===== src/rtl/matmul_pkg.sv =====
// Shared types and constants for the matmul sequencer slice.
// Holds the sequencer state enum, default sizes and the step-counter width helper.
package matmul_pkg;

    localparam int DEFAULT_N = 4;
    localparam int DEFAULT_W = 8;

    typedef enum logic [2:0] {
        ST_IDLE,
        ST_CLEAR,
        ST_RUN,
        ST_CAPTURE,
        ST_DONE
    } seq_state_t;

    // Counter must hold 0 .. 3N-3, so clog2(3N-1) bits suffice.
    function automatic int step_width(input int n);
        return $clog2(3 * n - 1);
    endfunction

endpackage


===== src/rtl/matmul_sequencer_if.sv =====
// Job request / result response channel between the job source, the consumer and the sequencer.
// Matrices are flattened row-major: element (r,c) sits at bits [(r*N+c)*W +: W].
interface matmul_sequencer_if
    import matmul_pkg::*;
#(
    parameter int N = DEFAULT_N,
    parameter int W = DEFAULT_W
) ();

    logic             req_valid;
    logic             req_ready;
    logic [N*N*W-1:0] req_a;
    logic [N*N*W-1:0] req_b;
    logic             rsp_valid;
    logic             rsp_ready;
    logic [N*N*W-1:0] rsp_c;

    modport master (
        output req_valid, req_a, req_b, rsp_ready,
        input  req_ready, rsp_valid, rsp_c
    );

    modport slave (
        input  req_valid, req_a, req_b, rsp_ready,
        output req_ready, rsp_valid, rsp_c
    );

endinterface


===== src/rtl/matmul_skew_feed.sv =====
// Combinational skewed edge feed for the systolic array.
// Row i carries A[i][s-i] and column j carries B[s-j][j] while running, zero when out of range.
module matmul_skew_feed
    import matmul_pkg::*;
#(
    parameter int N  = DEFAULT_N,
    parameter int W  = DEFAULT_W,
    parameter int SW = step_width(N)
) (
    input  logic [SW-1:0]    s,
    input  logic [N*N*W-1:0] a_op,
    input  logic [N*N*W-1:0] b_op,
    input  logic             run,
    output logic [N*W-1:0]   a_in,
    output logic [N*W-1:0]   b_in
);

    // Matching every candidate k against s keeps all selects constant-indexed.
    always_comb begin
        a_in = '0;
        b_in = '0;
        if (run) begin
            for (int i = 0; i < N; i++) begin
                for (int k = 0; k < N; k++) begin
                    if (int'(s) == i + k) begin
                        a_in[i*W +: W] = a_op[(i*N+k)*W +: W];
                        b_in[i*W +: W] = b_op[(k*N+i)*W +: W];
                    end
                end
            end
        end
    end

endmodule


===== src/rtl/matmul_sequencer.sv =====
// Sequencer for the NxN output-stationary systolic multiply array: latch, clear, skewed feed, capture, hold.
// Optional MATMUL_SEQ_ABORT_EN adds an 'abort' input that drops a job in CLEAR/RUN/CAPTURE.
module matmul_sequencer
    import matmul_pkg::*;
#(
    parameter int N = DEFAULT_N,
    parameter int W = DEFAULT_W
) (
    input  logic                   clock,
    input  logic                   reset,
    matmul_sequencer_if.slave      bus,
`ifdef MATMUL_SEQ_ABORT_EN
    input  logic                   abort,
`endif
    output logic                   arr_clear,
    output logic                   arr_en,
    output logic [N*W-1:0]         arr_a_in,
    output logic [N*W-1:0]         arr_b_in,
    input  logic [N*N*W-1:0]       arr_c,
    output logic                   busy
);

    localparam int            SW     = step_width(N);
    localparam logic [SW-1:0] S_LAST = SW'(3 * N - 3);

    seq_state_t       state_q, state_d;
    logic [SW-1:0]    s_q, s_d;
    logic [N*N*W-1:0] a_q, a_d;
    logic [N*N*W-1:0] b_q, b_d;
    logic [N*N*W-1:0] rsp_c_q, rsp_c_d;
    logic             run;

`ifdef MATMUL_SEQ_ABORT_EN
    logic abort_hit;
    assign abort_hit = abort &&
                       (state_q == ST_CLEAR || state_q == ST_RUN || state_q == ST_CAPTURE);
`endif

    always_ff @(posedge clock or negedge reset) begin
        if (!reset) begin
            state_q <= ST_IDLE;
            s_q     <= '0;
            a_q     <= '0;
            b_q     <= '0;
            rsp_c_q <= '0;
        end else begin
            state_q <= state_d;
            s_q     <= s_d;
            a_q     <= a_d;
            b_q     <= b_d;
            rsp_c_q <= rsp_c_d;
        end
    end

    always_comb begin
        state_d = state_q;
        s_d     = s_q;
        a_d     = a_q;
        b_d     = b_q;
        rsp_c_d = rsp_c_q;
        case (state_q)
            ST_IDLE: begin
                if (bus.req_valid) begin
                    a_d     = bus.req_a;
                    b_d     = bus.req_b;
                    state_d = ST_CLEAR;
                end
            end
            ST_CLEAR: begin
                s_d     = '0;
                state_d = ST_RUN;
            end
            ST_RUN: begin
                if (s_q == S_LAST) begin
                    state_d = ST_CAPTURE;
                end else begin
                    s_d = s_q + SW'(1);
                end
            end
            ST_CAPTURE: begin
                rsp_c_d = arr_c;
                state_d = ST_DONE;
            end
            ST_DONE: begin
                if (bus.rsp_ready) begin
                    state_d = ST_IDLE;
                end
            end
            default: state_d = ST_IDLE;
        endcase
`ifdef MATMUL_SEQ_ABORT_EN
        // An abort in CAPTURE must not disturb the previously held result.
        if (abort_hit) begin
            state_d = ST_IDLE;
            rsp_c_d = rsp_c_q;
        end
`endif
    end

    always_comb begin
        run           = (state_q == ST_RUN);
        arr_en        = run;
        arr_clear     = (state_q == ST_CLEAR);
        busy          = (state_q != ST_IDLE);
        bus.req_ready = (state_q == ST_IDLE);
        bus.rsp_valid = (state_q == ST_DONE);
`ifdef MATMUL_SEQ_ABORT_EN
        if (abort_hit) begin
            arr_en    = 1'b0;
            arr_clear = 1'b1;
        end
`endif
    end

    assign bus.rsp_c = rsp_c_q;

    matmul_skew_feed #(
        .N  (N),
        .W  (W),
        .SW (SW)
    ) u_skew_feed (
        .s    (s_q),
        .a_op (a_q),
        .b_op (b_q),
        .run  (run),
        .a_in (arr_a_in),
        .b_in (arr_b_in)
    );

endmodule


===== src/flat_wrapper.sv =====
// flat-port wrapper written by rule: the top's interface ports become plain ports
module matmul_sequencer_flat import matmul_pkg::*;
#(
    parameter int N = DEFAULT_N,
    parameter int W = DEFAULT_W
)
  (clock, reset, arr_clear, arr_en, arr_a_in, arr_b_in, arr_c, busy, bus_req_valid, bus_req_a, bus_req_b, bus_rsp_ready, bus_req_ready, bus_rsp_valid, bus_rsp_c);
  matmul_sequencer_if #(.N(N), .W(W)) bus_i ();
  input  logic clock;
  input  logic reset;
  output logic arr_clear;
  output logic arr_en;
  output logic [N*W-1:0] arr_a_in;
  output logic [N*W-1:0] arr_b_in;
  input  logic [N*N*W-1:0] arr_c;
  output logic busy;
  input wire logic [$bits(bus_i.req_valid)-1:0] bus_req_valid;
  input wire logic [$bits(bus_i.req_a)-1:0] bus_req_a;
  input wire logic [$bits(bus_i.req_b)-1:0] bus_req_b;
  input wire logic [$bits(bus_i.rsp_ready)-1:0] bus_rsp_ready;
  output wire logic [$bits(bus_i.req_ready)-1:0] bus_req_ready;
  output wire logic [$bits(bus_i.rsp_valid)-1:0] bus_rsp_valid;
  output wire logic [$bits(bus_i.rsp_c)-1:0] bus_rsp_c;
  assign bus_i.req_valid = bus_req_valid;
  assign bus_i.req_a = bus_req_a;
  assign bus_i.req_b = bus_req_b;
  assign bus_i.rsp_ready = bus_rsp_ready;
  assign bus_req_ready = bus_i.req_ready;
  assign bus_rsp_valid = bus_i.rsp_valid;
  assign bus_rsp_c = bus_i.rsp_c;
  matmul_sequencer #(.N(N), .W(W)) u_core (.clock(clock), .reset(reset), .bus(bus_i), .arr_clear(arr_clear), .arr_en(arr_en), .arr_a_in(arr_a_in), .arr_b_in(arr_b_in), .arr_c(arr_c), .busy(busy));
endmodule

===== config.mk =====
export PLATFORM = asap7
export DESIGN_NAME = matmul_sequencer_flat
export DESIGN_NICKNAME = d
export VERILOG_FILES = /design/src/rtl/matmul_pkg.sv /design/src/rtl/matmul_sequencer_if.sv /design/src/rtl/matmul_skew_feed.sv /design/src/rtl/matmul_sequencer.sv /design/src/flat_wrapper.sv
export SDC_FILE = /design/constraint.sdc
export NUM_CORES = 1
export LEC_CHECK = 0
export BUFFER_PORTS_ARGS = -buffer_cell BUFx4_ASAP7_75t_R
export CORE_ASPECT_RATIO = 2
export CORE_MARGIN = 1
export CORE_UTILIZATION = 54
export CORNER = WC
export DETAILED_ROUTE_END_ITERATION = 8
export GPL_TIMING_DRIVEN = 0
export MAX_ROUTING_LAYER = M5
export PLACE_DENSITY = 0.9
export SETUP_SLACK_MARGIN = 50.0
export SYNTH_ARGS = -nofsm -noshare
export SYNTH_HDL_FRONTEND = slang
export SYNTH_HIERARCHICAL = 1
export SYNTH_MINIMUM_KEEP_SIZE = 0
export SYNTH_SLANG_ARGS = --single-unit

===== constraint.sdc =====
# times in ps, capacitances in fF
create_clock -name clock -period 439 [get_ports clock]
set_input_delay 43.9 -clock clock [delete_from_list [all_inputs] [get_ports clock]]
set_output_delay 43.9 -clock clock [all_outputs]
set_load 5 [all_outputs]

# ---- Word level (Yosys, flattened, before mapping)
# Cells that the tools add are included.
dict set report word_totals {
  ff_bits 391
  input_bits 388
  elab_cells 68
}
dict set report op_classes {
  add_sub_neg 1
  n_eq_ne 15
  n_mux 40
  n_reduce_logical 7
}
# cell n
set ops {}
lappend ops {{$mux W8} 32}
lappend ops {{$mux W32} 2}
lappend ops {{$eq A4 B4 Y1 const B} 4}
lappend ops {{$pmux W3 S5} 1}
lappend ops {{$mux W3} 3}
lappend ops {{$eq A4 B3 Y1 const B} 2}
lappend ops {{$pmux W4 S2} 1}
lappend ops {{$eq A3 B2 Y1 const B} 2}
lappend ops {{$ne A2 B2 Y1 const B} 3}
lappend ops {{$add A4 B1 Y4 const B} 1}
lappend ops {{$eq A4 B2 Y1 const B} 1}
lappend ops {{$logic_not A4 Y1} 1}
lappend ops {{$mux W4} 1}
lappend ops {{$reduce_and A2 Y1} 2}
lappend ops {{$eq A3 B1 Y1 const B} 1}
lappend ops {{$eq A3 B3 Y1 const B} 1}
lappend ops {{$logic_not A3 Y1} 1}
lappend ops {{$reduce_and A3 Y1} 1}
lappend ops {{$reduce_bool A3 Y1} 1}
lappend ops {{$ne A2 B1 Y1 const B} 1}
lappend ops {{$reduce_bool A2 Y1} 1}

# ---- Longest topological paths before layout
# Gate-level depths: netlist of the first run.
dict set report logic_depth {
  word_depth 6
  mapped_depth 9
  mapped_depth_nobuf 5
}

# ---- Hierarchy
# The synthesis of the first run kept the hierarchy.
# mod instances cells_each area_each_um2 seq_area_each_um2
set by_module_without_submodules {}
lappend by_module_without_submodules {matmul_sequencer 1 1664 245.950 148.220}
lappend by_module_without_submodules {matmul_skew_feed 1 385 37.748 0.000}

# ---- Worst setup path before layout of the first run
# Ideal clock, no wire load.
dict set report synth_path {
  path_kind {reg-to-output}
  start {register u_core.s_q[2]}
  end {output port arr_b_in[17]}
  arrival_time_ps 386.6
  required_time_ps 395.1
  slack_ps 8.5
  stages_incl_launch_ff 8
  n_path_buf 2
  cell_sequence {DFFASRHQNx1 -> INVx1 -> NOR2x2 -> AND3x2 -> BUFx12f -> BUFx12f -> AO32x1 -> OA21x2}
}
dict set report synth_between {
  elab_chain_cells 6
  elab_cells_between_ends 9
}
# item line_no
set synth_rtl {}
lappend synth_rtl {{start, declared} matmul_sequencer.sv:27} ;# logic [SW-1:0] s_q, s_d;
lappend synth_rtl {{start signal, assigned} matmul_sequencer.sv:42} ;# s_q <= '0;
lappend synth_rtl {{start signal, assigned} matmul_sequencer.sv:48} ;# s_q <= s_d;
lappend synth_rtl {{$eq A4 B3 Y1} matmul_skew_feed.sv:25} ;# if (int'(s) == i + k) begin
lappend synth_rtl {{$mux W8 (3 in series)} matmul_skew_feed.sv:25}
lappend synth_rtl {{$mux W8 (*)} matmul_skew_feed.sv:25}
lappend synth_rtl {{$mux W32 (*)} matmul_skew_feed.sv:22} ;# if (run) begin
lappend synth_rtl {{end, declared} flat_wrapper.sv:14} ;# output logic [N*W-1:0] arr_b_in;
# Every way passes the cells marked *; elsewhere a longest branch is shown, timed or not.

# ---- Worst setup path in the final report of the first run
dict set report layout_path {
  start {register u_core.s_q[0]}
  end {output port arr_b_in[24]}
}
# The elaborated chain is that of the path after synthesis.

==> results of run 1 <==
-- placed cells by master (no fill, tap or decap), types with 24 or more instances in the layout --
cell,Yosys,routed
DFFASRHQNx1,391,391
BUFx3,19,24
BUFx2,74,836
OA21x2,109,109
AO21x1,405,405
NOR2x2,1,69
BUFx4,0,528
BUFx6f,25,119
AND3x1,86,83
AND2x2,43,39
TIEHIx1,1,391
AO32x1,64,64
NOR2x1,389,322
BUFx12f,18,66
INVx1,393,385
-- state kept, by name, indices dropped and copies added, names as in the netlist --
signal / flops
u_core/bus.rsp_c: 128
u_core/b_q: 128
u_core/a_q: 128
u_core/s_q: 4
u_core/state_q: 3
-- stage by stage --
stage          utilization (%)  setup WS, ps  power [mW]  area, um^2  setup TNS [ps]
2_1_floorplan                -          27.2        3.66         302               0
3_3_place_gp              71.0          -282        4.34         368          -93345
3_5_place_dp              71.3         -74.6        4.39         370           -3653
4_1_cts                   86.2          -144        5.35         447           -9333
5_1_grt                   88.9          -160        5.80         461          -11045
6_report                  88.9          -148        5.76         461           -9507
-- power by group through the flow --
stage / clock [mW] / sequential (mW) / combinational [mW]
final: 0.587 / 1.82 / 3.35
after global placement: 0 / 1.75 / 2.59
after floorplan: 0 / 1.71 / 1.95
after CTS: 0.564 / 1.76 / 3.03
after global routing: 0.594 / 1.83 / 3.38
after detailed placement: 0 / 1.76 / 2.64
-- worst max-delay path, cell delays in order, from the launching register on --
cell and delay (ps):
DFFASRHQNx1 102, INVx2 30, BUFx6f 33, BUFx6f 36, BUFx3 50, AND3x1 52
OA21x2 39, OA21x2 34, BUFx6f 30
-- layer usage --
layer	part of all wire (%)	track usage, %
M2	23	43.3
M3	51	49.9
M4	19	8.99
M5	6.8	5.69
M6	0	-
M7	0	-
-- final cells by class --
type,instances,area (um^2),share of cell area (%)
multi-input combinational,1126,107,23.3
timing repair buffer,1455,132,28.7
sequential,391,148,32.2
inverter,394,17.5,3.79
tap,238,6.94,1.51
buffer,140,23.3,5.05
clock buffer,29,7.48,1.62
clock inverter,6,0.554,0.120
tie,391,17.1,3.71
-- synthesized netlist by cell type (18+ instances only) --
master,instances,area (um^2)
AO21x1,405,35.4
BUFx12f,18,4.72
NOR2x1,389,34.0
AO32x1,64,7.46
AND2x2,43,3.76
INVx1,393,17.2
BUFx3,19,1.66
AND3x1,86,7.52
BUFx6f,25,3.65
BUFx2,74,5.39
DFFASRHQNx1,391,148
OA21x2,109,11.1
-- worst min path at each step --
stage	endpoint	slack [ps]	cells after the start
2_1_floorplan	u_core/a_q[0]	16	0
3_3_place_gp	u_core/s_q[3]	91	1
3_5_place_dp	u_core/bus.rsp_c[74]	68	1
4_1_cts	u_core/a_q[66]	-47	2
5_1_grt	u_core/b_q[77]	-1	4
6_report	u_core/a_q[23]	2	4
-- cells by family (layout without fill, tap and decap cells) --
group / after synthesis / count (layout) / synth area share [%]
buffers and inverters: 534 / 2024 / 11.7
other: 1 / 391 / 0.0154
AOI/OAI and AO/OA: 585 / 585 / 19.3
and+or+nand+nor: 538 / 541 / 16.7
DFF: 391 / 391 / 52.2
-- timing repair --
| action | CTS | global route |
|---|---|---|
| hold endpoints to repair | 479 | 67 |
| hold buffers | 674 | 117 |
| pin swaps | 12 | 13 |
| gates cloned | 20 | 7 |
| setup buffers | 47 | 5 |
| setup endpoints to repair | 439 | 455 |
==> results.py, run 1 <==
metrics = {
    "worst_setup_path": {
        "worstReg2RegStart": "u_core/state_q[0]",
        "r2r.worst_path.cells": 10,
        "worstPathArrival_ps": 543,
        "crit_start": "u_core/s_q[0]",
        "r2r_slack_ps": -16,
        "cp-start-kind": "flop",
        "r2r_end": "u_core/a_q[46]",
        "critPathCapture": "arr_b_in[24]",
        "worstPathMaxFanout": 10,
        "path_class": "flop to output pin",
        "endpoint_kind": "output pin",
        "cp.required_ps": 395,
    },
    "layout": {
        "nNetsFinal": 4307,
        "n_fill_cell": 1493,
        "fin_cells": 4170,
        "antenna_cells": 0,
        "drive_above_1_share_pct": 47.7,
        "area_growth_pct": 62.5,
    },
    "routing": {
        "route.vias.total": 31900,
        "post_drt_wl_per_cell_um": 3.21,
        "wirelength_um": 13400,
        "m4_length_um": 2540,
        "drtPass1Iterations": 7,
        "viasPerCell": 7.64,
        "ant_nets": 0,
        "wl_m2_um": 3110,
        "drtIter0Drc": 1103,
        "dr_wl_m3_um": 6830,
        "drc": 2,
    },
    "min_path": {
        "min-delay-path-class": "primary input to flop",
        "hp-start": "bus_req_a[23]",
    },
    "power": {
        "p_comb_share_pct": 58.2,
        "internal_power_mw": 3.32,
        "swShare_pct": 42.2,
        "p_sw_mw": 2.43,
        "p_leak_nw": 5720,
        "pwr_density_cell_nw_per_um2": 12500,
        "pwr-share-seq_pct": 31.6,
        "irDropWorstVdd_uv": 10900,
        "clkPwrFrac_pct": 10.2,
    },
    "die": {
        "die_h_um": 34.4,
        "core-area_um2": 519,
        "dieArea_um2": 627,
        "start_util_pct": 54.7,
        "die_x_um": 18.2,
        "io_pins": 585,
        "rows": 119,
    },
    "sta": {
        "min_period_ps": 587,
        "hold_viol_final": 0,
        "skew_ps": 11.5,
        "hold_ws_ps": 2.35,
        "timing.slew.headroom_pct": 26.9,
        "tightest_slew_ps": 234,
        "layout_setup_ws_ps": -148,
        "maxSlewViolCount": 0,
        "rsz0062_at_grt": "true",
        "final.period_utilization_pct": 134,
        "finalSetupViolations": 173,
        "fmax_mhz": 1700,
    },
    "run": {
        "maxCapViolations": 0,
    },
    "synthesis": {
        "synth_cell_types": 28,
        "netlist_area_um2": 284,
        "avgSynthCellArea_um2": 0.138,
        "synthArstFlopShare_pct": 100,
        "ys_ff_latch": 391,
        "syn_inst": 2049,
        "ys.flop_type": "DFFASRHQNx1",
        "yosysSeqAreaShare_pct": 52.2,
        "yosysWarnings": 34,
    },
    "run_status": {
        "violations": "DRC, setup timing",
        "status": "finished with violations",
    },
    "clock_tree": {
        "cts_root_buf": "BUFx8",
        "cts_tree": "built",
        "cts.clk_slew.worst_paths_ps": 29,
        "cts.sinks": 391,
        "numCtsBuffers": 20,
        "htreeDepth": 1,
        "clk_latency_ps": 133,
        "cts_buffer_depth": 3,
    },
    "global_routing": {
        "first_global_vias": 27200,
        "track_usage_pct": 28.9,
        "gr-total-overflow": 0,
        "grt_pass1_wl_um": 16900,
        "grt_max_degree": 94,
    },
    "placed_design": {
        "numPortBuffers": 584,
        "dp.cells": 3265,
        "dpl.hpwl_um": 7250,
        "routabilityCongestion": 0.769,
    },
}
Power figures use the tool's default switching activity.
==> run 2, diff against run 1 <==
- SKIP_LAST_GASP: not set -> 1
==> run 2 against run 1 <==
Against the previous run:
- the run ends with setup timing unresolved
- highest routed layer unchanged
- wire length is 0.58% lower
- die area stayed put
- maximum frequency is 1.7% lower
- sequential share of layout area is 0.34 points higher
- count of clock-buffer cells in the layout stayed put
- largest cell class unchanged
- critical path depth is 1 lower
- combinational power is 2% lower
- power is 1.5% lower
- clock skew is 2.3 ps higher
- via count is 1.3% lower
==> results.py, run 2 (synthesis results as in run 1) <==
metrics = {
    "run_status": {
        "status": "finished with violations",
        "violations": "setup timing",
    },
    "sta": {
        "layout_setup_ws_ps": -159,
        "rsz0062_at_grt": "true",
        "final.period_utilization_pct": 136,
        "finalSetupViolations": 327,
        "tightest_slew_ps": 274,
        "maxSlewViolCount": 0,
        "fmax_mhz": 1670,
        "hold_viol_final": 0,
        "timing.slew.headroom_pct": 14.3,
        "skew_ps": 13.8,
        "min_period_ps": 598,
    },
    "layout": {
        "final_cell_mix": "841 x BUFx2, 539 x BUFx4, 405 x AO21x1",
        "layout_commonest_cell": "BUFx2",
        "nNetsFinal": 4300,
        "antenna_cells": 0,
        "drive_above_1_share_pct": 46.9,
        "stdcell_area_um2": 456,
        "area_growth_pct": 60.8,
    },
    "clock_tree": {
        "cts.clk_slew.worst_paths_ps": 29,
        "clk_latency_ps": 134,
        "cts.sinks": 391,
        "numCtsBuffers": 20,
        "cts_tree": "built",
        "cts_buffer_depth": 3,
        "cts_root_buf": "BUFx8",
        "htreeDepth": 1,
    },
    "placed_design": {
        "dp_slack_ps": -74.6,
        "numPortBuffers": 584,
        "dpl.hpwl_um": 7250,
        "place_area_um2": 370,
        "routabilityCongestion": 0.769,
    },
    "run": {
        "maxCapViolations": 0,
    },
    "routing": {
        "ant_nets": 0,
        "route.vias.total": 31400,
        "drtPass1Iterations": 5,
        "drtIter0Drc": 1083,
        "drc": 0,
        "wirelength_um": 13300,
        "viasPerCell": 7.55,
        "post_drt_wl_per_cell_um": 3.19,
    },
    "global_routing": {
        "track_usage_pct": 29.0,
        "grt_pass1_wl_um": 16900,
        "first_global_vias": 27200,
        "grt_max_degree": 94,
        "gr-total-overflow": 0,
    },
    "worst_setup_path": {
        "crit_start": "u_core/s_q[1]",
        "cp-start-kind": "flop",
        "worstReg2RegStart": "u_core/state_q[2]",
        "endpoint_kind": "output pin",
        "worstPathArrival_ps": 554,
        "worstPathMaxFanout": 11,
        "path_class": "flop to output pin",
        "cp.required_ps": 395,
        "r2r_slack_ps": -27,
        "r2r.worst_path.cells": 9,
        "r2r_end": "u_core/bus.rsp_c[42]",
    },
    "die": {
        "dieArea_um2": 627,
        "die_h_um": 34.4,
        "core-area_um2": 519,
        "io_pins": 585,
        "rows": 119,
        "die_x_um": 18.2,
        "start_util_pct": 54.7,
    },
    "min_path": {
        "min_to": "u_core/state_q[0]",
        "min-delay-path-class": "primary input to flop",
        "hp-start": "bus_req_valid",
        "min_path_cells": 5,
    },
    "power": {
        "finalPower_mw": 5.67,
        "p_leak_nw": 5580,
        "irDropWorstVdd_uv": 11200,
        "pwr_density_cell_nw_per_um2": 12400,
    },
}
## run 2: cell count changes in the layout (fill, tap and decap cells not counted), moves of 2 or more
cell / previous run / this run
BUFx3: 24 / 26
NOR2x2: 69 / 42
BUFx2: 836 / 841
NOR2x1: 322 / 349
BUFx4: 528 / 539
BUFx4f: 19 / 26
BUFx12f: 66 / 57
BUFx6f: 119 / 96
## run 2: stage by stage
stage          hold slack [ps]  utilization, %  TNS (ps)  std cells
2_1_floorplan             15.7               -         0       2439
3_3_place_gp              90.5            71.0    -93345       3261
3_5_place_dp              68.3            71.3     -3653       3265
4_1_cts                  -47.0            85.8     -9467       4041
5_1_grt                  0.130            87.9    -14055       4163
6_report                  1.89            87.9    -11309       4163
## run 2: critical path: stages (launching register included)
cell and delay [ps]:
DFFASRHQNx1 95, INVx2 32, BUFx2 66, AND2x2 51, AO21x1 35, AO32x1 49, OA21x2 38, BUFx4 47
## run 2: worst max path at each step
stage                     end  slack (ps)  cells past startpoint
2_1_floorplan    arr_b_in[17]          27                      7
3_3_place_gp   u_core/a_q[82]        -282                      1
3_5_place_dp     arr_b_in[16]         -75                      7
4_1_cts           arr_a_in[6]        -144                      7
5_1_grt          arr_a_in[20]        -173                      8
6_report          arr_a_in[3]        -159                      7
## run 2: layout make-up
type                       instances  area [um^2]
clock buffer                      29         7.48
multi-input combinational       1126          106
fill                            1504         62.7
sequential                       391          148
clock inverter                     6        0.554
timing repair buffer            1448          131
buffer                           140         21.7
tap                              238         6.94
inverter                         394         17.5
tie                              391         17.1
## run 2: power breakdown
| group | total (mW) | switching [mW] | internal, mW | leakage, nW |
|---|---|---|---|---|
| clock | 0.585 | 0.300 | 0.284 | 169 |
| combinational | 3.27 | 1.72 | 1.55 | 4500 |
| sequential | 1.81 | 0.380 | 1.43 | 913 |
| total | 5.67 | 2.40 | 3.27 | 5580 |
## run 2: timing repair
action                                 in CTS  in global routing
pin swaps                                  12                 19
endpoints found under the hold margin     479                 61
hold buffers                              674                112
setup endpoints to repair                 439                456
setup buffers                              47                  4
gates cloned                               20                  6
## run 2: per-layer routing
| layer | track usage (%) | wire, um | vias to the layer above |
|---|---|---|---|
| M4 | 9.09 | 2460 | 749 |
| M6 | - | 0 | 0 |
| M2 | 43.1 | 3150 | 16000 |
| M1 | - | - | 9783 |
| M7 | - | 0 | - |
| M5 | 6.28 | 826 | 0 |
| M3 | 49.8 | 6860 | 4958 |
==> run 3, diff against run 2 <==
--- a/config.mk
+++ b/config.mk
@@ -15,4 +15,5 @@
 export MAX_ROUTING_LAYER = M5
 export PLACE_DENSITY = 0.9
+export REMOVE_ABC_BUFFERS = 1
 export SETUP_SLACK_MARGIN = 50.0
 export SKIP_LAST_GASP = 1
==> constraint.sdc (replaced) <==
# times in ps, capacitances in fF
create_clock -name clock -period 439 [get_ports clock]
set_input_delay 131.7 -clock clock [delete_from_list [all_inputs] [get_ports clock]]
set_output_delay 131.7 -clock clock [all_outputs]
set_load 5 [all_outputs]
==> run 3 against run 2 <==
Against the previous run:
- highest routed layer unchanged
- die area is the same
- count of clock-buffer cells in the layout rose by 3
- via count decreased by 14%
- register-to-register slack worse by 180 ps
- the flow still finishes with violations (setup timing)
- setup slack worse by 96 ps
- clock skew is 0.41 ps higher
- global-route usage shrank 3.7 points
- cell count down 16%
==> results.py, run 3 (synthesis results as in run 1) <==
metrics = {
    "placed_design": {
        "routabilityCongestion": 0.745,
        "place_area_um2": 367,
        "numPortBuffers": 584,
        "dpl.hpwl_um": 6080,
    },
    "sta": {
        "min_period_ps": 694,
        "layout_setup_ws_ps": -255,
        "final.period_utilization_pct": 158,
        "maxSlewViolCount": 0,
        "finalSetupViolations": 562,
        "hold_viol_final": 0,
        "hold_ws_ps": 29.0,
        "fmax_mhz": 1440,
        "timing.slew.headroom_pct": 32.8,
        "skew_ps": 14.2,
        "rsz0062_at_grt": "true",
        "tightest_slew_ps": 215,
    },
    "routing": {
        "drtIter0Drc": 711,
        "wirelength_um": 11900,
        "drtPass1Iterations": 4,
        "wl_m2_um": 2830,
        "post_drt_wl_per_cell_um": 3.41,
        "ant_nets": 0,
        "drc": 0,
        "route.vias.total": 27100,
        "dr_wl_m3_um": 6250,
        "m4_length_um": 2130,
        "viasPerCell": 7.78,
    },
    "clock_tree": {
        "htreeDepth": 1,
        "cts.clk_slew.worst_paths_ps": 27,
        "cts_root_buf": "BUFx8",
        "numCtsBuffers": 20,
        "cts.sinks": 391,
        "cts_tree": "built",
        "cts_buffer_depth": 3,
        "clk_latency_ps": 132,
    },
    "die": {
        "die_x_um": 18.2,
        "core-area_um2": 519,
        "rows": 119,
        "dieArea_um2": 627,
        "start_util_pct": 54.7,
        "io_pins": 585,
        "die_h_um": 34.4,
    },
    "min_path": {
        "min-delay-path-class": "primary input to asynchronous set/reset pin",
    },
    "power": {
        "pwr_density_cell_nw_per_um2": 14200,
        "pwr-share-seq_pct": 30.2,
        "internal_power_mw": 3.65,
        "finalPower_mw": 6.16,
        "clkPwrFrac_pct": 9.7,
        "irDropWorstVdd_uv": 9850,
        "swShare_pct": 40.7,
        "p_comb_share_pct": 60.1,
        "p_leak_nw": 5860,
        "p_sw_mw": 2.51,
    },
    "layout": {
        "drive_above_1_share_pct": 40.6,
        "regArea_um2": 148,
        "area_growth_pct": 53.3,
        "n_fill_cell": 1343,
        "layout_commonest_cell": "BUFx4",
        "final_cell_mix": "523 x BUFx4, 405 x AO21x1, 391 x DFFASRHQNx1, 391 x TIEHIx1, 386 x INVx1",
        "post-route-util_pct": 83.8,
        "stdcell_area_um2": 435,
        "antenna_cells": 0,
        "nNetsFinal": 3627,
        "multi_input_area_um2": 115,
    },
    "global_routing": {
        "gr-total-overflow": 0,
        "first_global_vias": 23400,
        "grt_pass1_wl_um": 14800,
        "track_usage_pct": 25.3,
        "grt_max_degree": 100,
    },
    "worst_setup_path": {
        "worstPathArrival_ps": 562,
        "worstPathMaxFanout": 11,
        "cp.required_ps": 307,
        "endpoint_kind": "output pin",
        "cp-start-kind": "flop",
        "path_class": "flop to output pin",
    },
    "run_status": {
        "violations": "setup timing",
        "status": "finished with violations",
    },
    "run": {
        "maxCapViolations": 0,
    },
}
==> run 3: final timing paths <==
check | start | cells after the start | slack, ps | endpoint
worst min register to register | u_core/b_q[113] | 2 | 112 | u_core/b_q[113]
worst min-delay path | reset | 2 | 29 | u_core/bus.rsp_c[114]
worst max register to register | u_core/state_q[0] | 20 | -205 | u_core/bus.rsp_c[104]
max in group asynchronous | reset | 4 | 103 | u_core/b_q[73]
worst max-delay path | u_core/s_q[0] | 9 | -255 | arr_b_in[20]
min in group clock | arr_c[48] | 2 | 37 | u_core/bus.rsp_c[48]
==> run 3: layer usage <==
layer	track usage, %	share of wire (%)
M2	35.8	24
M3	42.1	52
M4	10.4	18
M5	6.57	6.0
M6	-	0
M7	-	0
==> run 3: layout make-up <==
class / instances / share of cell area [%]
Sequential cell: 391 / 34.1
Timing Repair Buffer: 912 / 27.9
Multi-Input combinational cell: 1126 / 26.4
Inverter: 394 / 4.07
Tie cell: 391 / 3.93
Clock buffer: 32 / 1.85
Tap cell: 238 / 1.60
Clock inverter: 3 / 0.117
Timing Repair inverter: 3 / 0.0469
==> run 3: timing repair <==
item                                   CTS  global route
pin swaps                               64            54
gates cloned                            58            26
setup endpoints to repair              537           580
resized for setup                      473           240
endpoints found under the hold margin    2             0
hold buffers                             1             0
setup buffers                          112            67
==> run 3: worst max-delay path: stages (launching register included) <==
cell	delay [ps]
DFFASRHQNx1	105
INVx3	26
BUFx16f	38
BUFx12f	28
BUFx12f	28
AND2x2	36
AO21x1	33
AO32x1	49
OA21x2	42
BUFx4f	35
==> run 3: power by group through the flow <==
stage          Clock (mW)  Combinational, mW  Sequential [mW]
3_5_place_dp            0               2.55             1.76
2_1_floorplan           0               1.86             1.70
4_1_cts             0.579               3.17             1.78
6_report            0.599               3.70             1.86
3_3_place_gp            0               2.30             1.72
5_1_grt             0.611               3.75             1.87
==> run 3: per-stage QoR <==
step                TNS (ps)  worst slack (ps)  cells
finish                -71661              -255   3490
global route          -74689              -271   3490
CTS                   -52333              -239   3397
detailed placement    -43631              -327   3191
global placement     -564144             -1534   3121
floorplan            -365944             -1288   2299
